`src/rtl/mix_column_unit.sv`:
```
// Serial AES MixColumns engine: one output byte per cycle over a valid/ready column interface.
// Define MIX_COLUMN_INV_EN to add the in_inv port and InvMixColumns coefficients.
module mix_column_unit (
  input  logic        clk,
  input  logic        rst_n,
  input  logic        in_valid,
  output logic        in_ready,
  input  logic [31:0] in_col,
`ifdef MIX_COLUMN_INV_EN
  input  logic        in_inv,
`endif
  output logic        out_valid,
  input  logic        out_ready,
  output logic [31:0] out_col,
  output logic        busy
);

  localparam logic [1:0] IDLE = 2'd0;
  localparam logic [1:0] CALC = 2'd1;
  localparam logic [1:0] DONE = 2'd2;

  logic [1:0]  state_r;
  logic [1:0]  idx_r;
  logic [31:0] col_r;
  logic [31:0] out_col_r;
  logic        mode_s;
  logic [7:0]  byte_s;
  logic [1:0]  k_s;

  // Shift-and-add GF(2^8) product, reducing by 0x11B whenever bit 7 shifts out.
  function automatic logic [7:0] gf_mul(input logic [7:0] a, input logic [7:0] b);
    logic [7:0] acc;
    logic [7:0] x;
    acc = 8'h00;
    x   = a;
    for (int i = 0; i < 8; i++) begin
      if (b[i]) acc = acc ^ x;
      x = x[7] ? ({x[6:0], 1'b0} ^ 8'h1B) : {x[6:0], 1'b0};
    end
    return acc;
  endfunction

  // Row-0 coefficient k of the circulant matrix; row r uses index (c - r) mod 4.
  function automatic logic [7:0] coef(input logic [1:0] k, input logic inv);
    logic [7:0] c;
    case ({inv, k})
      3'b000:  c = 8'h02;
      3'b001:  c = 8'h03;
      3'b010:  c = 8'h01;
      3'b011:  c = 8'h01;
`ifdef MIX_COLUMN_INV_EN
      3'b100:  c = 8'h0E;
      3'b101:  c = 8'h0B;
      3'b110:  c = 8'h0D;
      3'b111:  c = 8'h09;
`endif
      default: c = 8'h00;
    endcase
    return c;
  endfunction

`ifdef MIX_COLUMN_INV_EN
  logic inv_r;
  assign mode_s = inv_r;
`else
  assign mode_s = 1'b0;
`endif

  // Four parallel multipliers produce output byte idx from the latched column.
  always_comb begin
    byte_s = 8'h00;
    k_s    = 2'd0;
    for (int c = 0; c < 4; c++) begin
      k_s    = c[1:0] - idx_r;
      byte_s = byte_s ^ gf_mul(coef(k_s, mode_s), col_r[31-8*c -: 8]);
    end
  end

  // Control FSM, operand capture and serial result assembly.
  always_ff @(posedge clk or negedge rst_n) begin
    if (!rst_n) begin
      state_r   <= IDLE;
      idx_r     <= 2'd0;
      col_r     <= 32'h0;
      out_col_r <= 32'h0;
`ifdef MIX_COLUMN_INV_EN
      inv_r     <= 1'b0;
`endif
    end else begin
      case (state_r)
        IDLE: begin
          if (in_valid) begin
            col_r     <= in_col;
`ifdef MIX_COLUMN_INV_EN
            inv_r     <= in_inv;
`endif
            idx_r     <= 2'd0;
            out_col_r <= 32'h0;
            state_r   <= CALC;
          end
        end
        CALC: begin
          case (idx_r)
            2'd0:    out_col_r[31:24] <= byte_s;
            2'd1:    out_col_r[23:16] <= byte_s;
            2'd2:    out_col_r[15:8]  <= byte_s;
            2'd3:    out_col_r[7:0]   <= byte_s;
            default: out_col_r        <= out_col_r;
          endcase
          idx_r <= idx_r + 2'd1;
          if (idx_r == 2'd3) state_r <= DONE;
        end
        DONE: begin
          if (out_ready) state_r <= IDLE;
        end
        default: state_r <= IDLE;
      endcase
    end
  end

  assign in_ready  = (state_r == IDLE);
  assign out_valid = (state_r == DONE);
  assign busy      = (state_r == CALC) || (state_r == DONE);
  assign out_col   = out_col_r;

endmodule

```
`config.mk`:
```
export PLATFORM = ihp-sg13g2
export DESIGN_NAME = mix_column_unit
export DESIGN_NICKNAME = d
export VERILOG_FILES = /design/src/rtl/mix_column_unit.sv
export SDC_FILE = /design/constraint.sdc
export NUM_CORES = 1
export LEC_CHECK = 0
export ABC_CLOCK_PERIOD_IN_PS = 2650
export BUFFER_PORTS_ARGS = -buffer_cell sg13g2_buf_2
export CELL_PAD_IN_SITES_DETAIL_PLACEMENT = 0
export CELL_PAD_IN_SITES_GLOBAL_PLACEMENT = 1
export CORE_ASPECT_RATIO = 1.5
export CORE_MARGIN = 22
export CORE_UTILIZATION = 50
export DETAILED_ROUTE_END_ITERATION = 10
export PLACE_DENSITY_LB_ADDON = 0.1
export SLEW_MARGIN = 25
export SYNTH_ARGS = -nofsm -noshare
export SYNTH_HDL_FRONTEND = slang
export SYNTH_SLANG_ARGS = --single-unit
export TNS_END_PERCENT = 5
```
`constraint.sdc`:
```
create_clock -name clk -period 2.65 [get_ports clk]
set_input_delay 0.53 -clock clk [delete_from_list [all_inputs] [get_ports clk]]
set_output_delay 0.53 -clock clk [all_outputs]
set_load 0.05 [all_outputs]
```
==> results of run 1 <==
==> tightest hold or removal path, cell delays in order (launching register included) <==
cell and delay [ps]:
dfrbpq_1 180, nand2_1 40, o21ai_1 40
==> stage by stage <==
step / area [sq um] / worst slack, ps
final: 8780 / 959
after global routing: 8780 / 819
after CTS: 8780 / 977
after detailed placement: 7970 / 997
after global placement: 7970 / 1020
after floorplan: 7630 / 1310
==> cell usage after synthesis (all sizes together) (3+ instances only) <==
library cell | instances | area [sq um]
o21ai | 42 | 381
nand2b | 8 | 72.6
nor3 | 3 | 27.2
a221oi | 3 | 43.5
buf | 42 | 562
xor2 | 20 | 290
inv | 6 | 34.5
a21oi | 25 | 227
mux2 | 53 | 965
nand3b | 7 | 88.9
xnor2 | 51 | 740
nor2 | 17 | 123
nand3 | 12 | 109
a22oi | 3 | 32.5
nand2 | 42 | 305
nor2b | 12 | 109
dfrbpq | 68 | 3330
and2 | 6 | 54.4
==> worst paths after layout <==
check	startpoint	end	slack [ps]	cells past startpoint
worst min-delay path	out_col[25]	out_col[25]	280	2
worst max-delay path	idx_r[1]	out_col[28]	960	9
min in group asynchronous	rst_n	col_r[2]	450	1
worst min register to register	out_col[25]	out_col[25]	280	2
max in group asynchronous	rst_n	out_col[30]	1510	4
worst max register to register	idx_r[1]	out_col[28]	960	9
==> sequential cells by signal, indices dropped and copies added (netlist names) <==
register	cells
state_r	2
col_r	32
idx_r	2
out_col	32
==> layout make-up <==
type	instances	area, sq um	share of cell area, %
sequential	68	3330	37.9
clock buffer	17	749	8.53
clock inverter	12	65.3	0.744
multi-input combinational	313	3700	42.1
timing repair buffer	106	902	10.3
inverter	6	34.5	0.393
==> logic make-up after synthesis <==
family	Yosys count	share of synthesized area, %
AOI/OAI and AO/OA	73	8.97
DFF	68	43.7
muxes	54	13.2
and+or+nand+nor	115	12.8
xor gates and xnor gates	71	13.5
buffers and inverters	48	7.83
==> layer usage <==
| layer | GRT usage [%] | up-vias | routed length [um] |
|---|---|---|---|
| Metal1 | - | 1677 | - |
| Metal2 | 19.9 | 1432 | 8360 |
| Metal3 | 10.1 | 44 | 5870 |
| Metal4 | 0.0973 | 0 | 322 |
| Metal5 | 0 | - | 0 |
==> results by group, run 1 <==
Outcome
  – Status: complete, but fails checks
  – Failing checks: fanout limit

Timing
  – Hold Fails Final Rpt: 0
  – Final period utilization: 63.8%
  – Hold slack final: between 200 and 300 ps
  – Worst relative slew slack: around 85%
  – Slew Viols, Final: 0
  – Max-fanout violation count: 1
  – Worst-Margin Slew: about 360 ps
  – Setup tns final: 0 ps
  – RSZ-0062 raised after global routing: no
  – Worst Skew: 4.43 ps
  – Fin crit period: ~1700 ps
  – Endpoints failing setup: 0
  – Fmax: 592 MHz

Route
  – Routed via count: about 3200
  – Routed Antenna Nets: 0
  – Drt total wl: around 15000 um
  – Drt pass-1 iters: 5
  – Routed WL per cell: around 28 um
  – Initial drt markers: 179
  – Number of remaining DRC errors: 0
  – Vias per cell: roughly 6.0

Clocking
  – Post-CTS Setup Inserts: 0
  – Clk Latency, worst-skew pair: 290 ps
  – Cts hold-fix bufs: 0
  – Clock buffer count from CTS: 17
  – Htree depth: 4
  – Post-cts resize count: 0
  – CTS clk-pin slew, worst paths: about 30 ps
  – CTS Root Cell: buf_8
  – Max Root-Sink Buffers: 2
  – Clock tree sinks: 68
  – CTS tree: built

Cells and area
  – Most common cell after layout, fill and taps aside: buf_2
  – P&R area growth vs syn: 15.1%
  – Layout Utilization: approximately 60%
  – Fillers: 782
  – Leading cell types in the layout, fill and taps excluded: 73 x buf_2, 68 x dfrbpq_1, 51 x xnor2_1, 51 x mux2_1
  – Fraction of layout cells with a size suffix above 1: between 10% and 20%
  – Nets: 548
  – Final Non-Filler Cells: ~520
  – Ant diodes: 0

Critical path
  – CP cell instances: buf_1, buf_1, buf_1, a21oi_1, o21ai_1, nand4_1, xor2_1, xnor2_1, o21ai_1
  – Most common cell on crit path: buf_1
  – Required @ worst endpoint: roughly 2800 ps
  – CP Buf/Inv Count: 3
  – Worst EP arrival: 1840 ps
  – Crit-path leading delay family: buffers and inverters
  – CP max stage cell: dfrbpq_1
  – WS Path Type: reg -> reg
  – Critical Path Sink Type: register
  – Worst path max stage delay: 220 ps
  – Worst-path maximum fanout: 8
  – Type of origin of the critical path: register

Logic synthesis
  – Netlist cell types: 31
  – Synth warn: 1
  – Sequential fraction of the synthesis area: a little over two fifths
  – Post-synthesis net count: roughly 470
  – Cells after synthesis: 429
  – FF+latch count, synth: 68
  – Top FF cell, synth: dfrbpq_1
  – Post-Syn Area: roughly 7600 sq um
  – Avg Cell Area, Syn: approximately 18 sq um

GRT
  – Vias in the first global route: between 3000 and 4000
  – GRT Total Usage: roughly 7.2%
  – Largest net degree at the start of global routing: 17
  – Antenna violations before repair: 0
  – First-pass GRT wire length: approximately 23000 um
  – Gr ovfl total: 0

Floorplan
  – Chip Height: 195 um
  – Die X-Extent: ~140 um
  – Initial Utilization: 51.6%
  – I/O pin count: between 70 and 80
  – DIE AREA: between 20000 and 30000 sq um
  – Num rows: 39
  – Tap cells: 0
  – Core Area: ~15000 sq um

Worst hold path
  – Hold Crit Class: reg -> reg

Place
  – GP Congestion: 0.544
  – Placed cells: between 400 and 500
  – PortBufs: 70
  – HPWL Detailed: 11700 um

Flow run
  – Max-cap violations: 0
Power of run 1 is left out: the tool's default activity adds up to more than one toggle a clock period on the data nets, which glitch-free logic cannot reach.
==> run 2, diff against run 1 <==
- ABC_AREA: unset -> 1
- ABC_CLOCK_PERIOD_IN_PS: 2650 -> 1600
- CORE_UTILIZATION: 50 -> 45
- clock period: 2.65 -> 1.6 ns (I/O delays scaled with it)
==> results by group, run 2 <==
Clocking
  – Clock tree sinks: slightly below 70
  – Clock buffer count from CTS: 17
  – Post-cts resize count: 0
  – Post-CTS Setup Inserts: 0
  – CTS clk-pin slew, worst paths: 30 ps
  – Htree depth: 4
  – CTS tree: built
  – Cts hold-fix bufs: 0
  – CTS Root Cell: buf_8
  – Max Root-Sink Buffers: 2
  – Clk Latency, worst-skew pair: between 300 and 400 ps

Critical path
  – Critical Path Sink Type: register
  – WS Path Type: reg -> reg
  – Type of origin of the critical path: register
  – R2r setup slk: roughly 180 ps
  – Worst Setup SP: idx_r[1]
  – RR Endpoint: out_col[5]
  – Critical path endpoint: out_col[5]
  – Reg2reg path depth: 8
  – Required @ worst endpoint: 1780 ps
  – Worst-path maximum fanout: 6
  – Crit Reg-Reg Startpoint: idx_r[1]
  – Worst EP arrival: ~1600 ps

Route
  – Routed WL per cell: 25.5 um
  – Wire length on Metal2: 7690 um
  – Drt total wl: approximately 14000 um
  – Drt pass-1 iters: 4
  – Vias per cell: ~5.6
  – Routed Antenna Nets: 0
  – Number of remaining DRC errors: 0
  – Metal4 Wirelength: 290 um
  – Routed via count: between 3000 and 4000
  – Metal3 WL: 5850 um
  – Top sig layer: Metal4
  – Initial drt markers: 108

Timing
  – Fmax: ~710 MHz
  – Worst relative slew slack: between 80 and 90%
  – Fin crit period: about 1400 ps
  – Hold Fails Final Rpt: 0
  – Endpoints failing setup: 0
  – Max-fanout violation count: 1
  – Worst-Margin Slew: between 200 and 300 ps
  – RSZ-0062 raised after global routing: no
  – Setup tns final: 0 ps
  – Worst Skew: roughly 20 ps
  – Final period utilization: between 80% and 90%
  – Slew Viols, Final: 0

Cells and area
  – Most common cell after layout, fill and taps aside: nand2_1
  – Fraction of layout cells with a size suffix above 1: between 20% and 30%
  – P&R area growth vs syn: 20.2%
  – Ant diodes: 0
  – Nets: about 570
  – Final Non-Filler Cells: about 540
  – Leading cell types in the layout, fill and taps excluded: 118 x nand2_1, 73 x buf_2, 66 x dfrbpq_1

Logic synthesis
  – Sequential fraction of the synthesis area: 47.4%
  – Most frequent cell after synthesis: nand2_1
  – Simple-gate share of the synthesized area: between 20 and 25%
  – Netlist cell types: 25
  – Complex-gate fraction of the synthesized area: just over 6%
  – Top FF cell, synth: dfrbpq_1
  – Largest family of logic cells by synthesized area: simple AND/OR/NAND/NOR gates
  – XOR/XNOR Fraction of Synth Area: 10.3%
  – Mux cell area share after synthesis: under 10%
  – Avg Cell Area, Syn: 16.6 sq um
  – Share of the synthesized area in the top cell type: between 40% and 50%
  – Cells after synthesis: about 420
  – Leading area contributor after synthesis: dfrbpq_1
  – Largest cells by area after synthesis: dfrbpq_1 47%, nand2_1 12%, xnor2_1 8.3%
  – Post-synthesis net count: between 400 and 500
  – Post-Syn Area: roughly 7000 sq um
  – Synth warn: 1
  – FF+latch count, synth: 68
  – Commonest cells post-synth: 118 x nand2_1, 68 x dfrbpq_1, 40 x xnor2_1

Floorplan
  – I/O pin count: 71
  – Initial Utilization: a little under half
  – Num rows: 40
  – DIE AREA: 28800 sq um
  – Die X-Extent: 146 um
  – Tap cells: 0
  – Chip Height: ~200 um
  – Core Area: 15400 sq um

GRT
  – Antenna violations before repair: 0
  – Gr ovfl total: 0
  – Vias in the first global route: roughly 3200
  – First-pass GRT wire length: between 20000 and 25000 um
  – GRT Total Usage: 6.96%
  – Largest net degree at the start of global routing: 17

Place
  – Placed cells: 513
  – HPWL Detailed: ~11000 um
  – PortBufs: 70
  – GP Congestion: 0.533

Flow run
  – Max-cap violations: 0

Outcome
  – Failing checks: fanout limit
  – Status: complete, but fails checks

Worst hold path
  – Hold Crit Class: in -> reg
run 2: changes by cell type after synthesis, sizes merged, moves of 6 or more:
cell	previous run	this run
a21oi	25	34
and2	6	0
buf	42	19
inv	6	20
mux2	53	31
nand2	42	130
nand2b	8	1
nand3	12	23
nor2	17	31
nor2b	12	1
o21ai	42	11
xnor2	51	40
xor2	20	10
run 2: worst min-delay path by stage:
stage,start,end,cells after the start
floorplan,col_r[15],col_r[15],1
global placement,out_col[20],out_col[20],2
detailed placement,out_col[4],out_col[4],2
CTS,out_ready,state_r[1],2
global route,out_ready,state_r[1],2
finish,out_ready,state_r[1],2
run 2: routing by layer:
layer   vias up  global-route usage [%]
Metal5        -                       0
Metal4        0                  0.0808
Metal3       47                    10.4
Metal2     1355                    18.4
Metal1     1654                       -
run 2: cell type report:
type	count	area, sq um
fill	864	6950
sequential	68	3330
clock buffer	17	749
clock inverter	12	65.3
timing repair buffer	108	924
inverter	20	138
multi-input combinational	317	3230
run 2: critical path, cell delays in order, from the launching register on:
cell	delay, ps
dfrbpq_2	250
buf_1	150
buf_1	150
nand2_1	110
xor2_1	180
xnor2_1	150
a21oi_1	90
o21ai_1	100
a21oi_1	110
run 2: per-stage QoR:
step           hold WS (ps)  utilization [%]  area (sq um)  worst slack [ps]
2_1_floorplan           309                -          7020               299
3_3_place_gp            282             49.5          7610               142
3_5_place_dp            285             49.5          7610              99.0
4_1_cts                 139             54.8          8430               115
5_1_grt                 114             54.8          8440              4.71
6_report                159             54.8          8440               182
run 2: cells by family after synthesis:
kind of cell / count (synthesis)
and+or+nand+nor: 191
muxes: 31
xor gates and xnor gates: 50
AOI/OAI and AO/OA: 45
DFF: 68
buffers and inverters: 39
Power of run 2 is left out for the same reason.
==> run 3, diff against run 2 <==
- REMOVE_ABC_BUFFERS: unset -> 1
==> results by group, run 3 (synthesis gave the netlist of run 2 again) <==
Outcome
  – Status: complete, but fails checks
  – Failing checks: fanout limit

Critical path
  – RR Endpoint: out_col[25]
  – WS Path Type: reg -> reg
  – Type of origin of the critical path: register
  – Worst path max stage delay: around 260 ps
  – Required @ worst endpoint: 1780 ps
  – R2r setup slk: ~160 ps
  – Critical Path Sink Type: register
  – Crit-path leading delay family: XOR/XNOR gates
  – Worst-path maximum fanout: 8
  – Critical path endpoint: out_col[25]
  – Reg2reg path depth: 9
  – Worst EP arrival: about 1600 ps
  – Worst Setup SP: idx_r[1]
  – Most common cell on crit path: xnor2_1
  – CP Depth: 9
  – CP max stage cell: dfrbpq_2
  – CP cell instances: xnor2_1, buf_1, nand2_2, inv_4, xnor2_1, xnor2_1, a21oi_1, nand3_1, nand2_1
  – Crit Reg-Reg Startpoint: idx_r[1]
  – CP Buf/Inv Count: 2

Cells and area
  – P&R area growth vs syn: 20.3%
  – Fraction of layout cells with a size suffix above 1: 21.3%
  – Nets: around 570
  – Ant diodes: 0
  – Layout Utilization: roughly 55%
  – Most common cell after layout, fill and taps aside: nand2_1
  – Leading cell types in the layout, fill and taps excluded: 118 x nand2_1, 72 x buf_2, 66 x dfrbpq_1
  – Final Non-Filler Cells: around 550

Place
  – Placed cells: between 500 and 600
  – GP Congestion: between 0.5 and 0.6
  – HPWL Detailed: ~11000 um
  – PortBufs: 70

Clocking
  – Clk Latency, worst-skew pair: 300 ps
  – CTS clk-pin slew, worst paths: approximately 30 ps
  – CTS tree: built
  – Clock buffer count from CTS: 17
  – Cts hold-fix bufs: 0
  – Max Root-Sink Buffers: 2
  – Clock tree sinks: slightly below 70
  – Htree depth: 4
  – CTS Root Cell: buf_8

Route
  – Metal4 Wirelength: around 160 um
  – Routed via count: slightly above 3000
  – Routed WL per cell: around 25 um
  – Drt total wl: around 13000 um
  – Routed Antenna Nets: 0
  – Metal3 WL: 5890 um
  – Number of remaining DRC errors: 0
  – Wire length on Metal2: approximately 7400 um
  – Initial drt markers: around 150
  – Vias per cell: between 5 and 6
  – Drt pass-1 iters: 5

Timing
  – Final period utilization: about 90%
  – Fmax: 696 MHz
  – Worst-Margin Slew: approximately 260 ps
  – Fin crit period: 1440 ps
  – Setup tns final: 0 ps
  – Slew Viols, Final: 0
  – Max-fanout violation count: 1
  – Worst relative slew slack: roughly 90%
  – Worst Skew: 8.89 ps
  – Endpoints failing setup: 0
  – Hold Fails Final Rpt: 0
  – RSZ-0062 raised after global routing: no

GRT
  – GRT Total Usage: under 10%
  – Vias in the first global route: 3168
  – First-pass GRT wire length: between 20000 and 25000 um
  – Antenna violations before repair: 0
  – Gr ovfl total: 0
  – Largest net degree at the start of global routing: 17

Floorplan
  – Die X-Extent: about 150 um
  – DIE AREA: roughly 29000 sq um
  – I/O pin count: 71
  – Initial Utilization: between 40% and 50%
  – Chip Height: 197 um
  – Num rows: 40
  – Core Area: between 15000 and 20000 sq um
  – Tap cells: 0

Worst hold path
  – HP Start: out_ready
  – Hold Crit Class: in -> reg

Flow run
  – Max-cap violations: 0
run 3: worst min path at each step:
stage / slack [ps] / cells past startpoint / endpoint
final: 170 / 2 / state_r[1]
after detailed placement: 290 / 2 / out_col[1]
after floorplan: 310 / 1 / col_r[15]
after global routing: 150 / 2 / state_r[1]
after CTS: 140 / 2 / state_r[1]
after global placement: 280 / 2 / out_col[1]
run 3: timing repair:
item | CTS | global route
setup buffers | 0 | 0
gates resized for setup | 0 | 2
hold endpoints to repair | 0 | 0
endpoints found under the setup margin | 0 | 10
run 3: stage by stage:
stage / cell area (sq um) / hold WS (ps) / setup WS (ps)
floorplan: 6690 / 309 / -595
global placement: 7630 / 282 / 103
detailed placement: 7630 / 286 / 82.7
CTS: 8440 / 142 / 96.2
global route: 8440 / 155 / 72.8
finish: 8440 / 172 / 164
run 3: routing by layer:
metal   track usage [%]  share of wire [%]
Metal2             16.9                 55
Metal3             10.8                 44
Metal4            0.129                1.2
Metal5                0                  0
run 3: final cells by class:
type,count,area [sq um]
fillers,885,6940
inverters,20,138
flip-flops and latches,68,3330
multi-input cells,317,3220
clock buffers,17,749
repair buffers,111,936
clock inverters,12,65.3
run 3: worst reg2reg max path, stage delays in order, from the launching register on:
cell	delay, ps
dfrbpq_2	260
xnor2_1	130
buf_1	190
nand2_2	140
inv_4	60
xnor2_1	80
xnor2_1	120
a21oi_1	160
nand3_1	150
nand2_1	50
Power of run 3 is left out for the same reason.
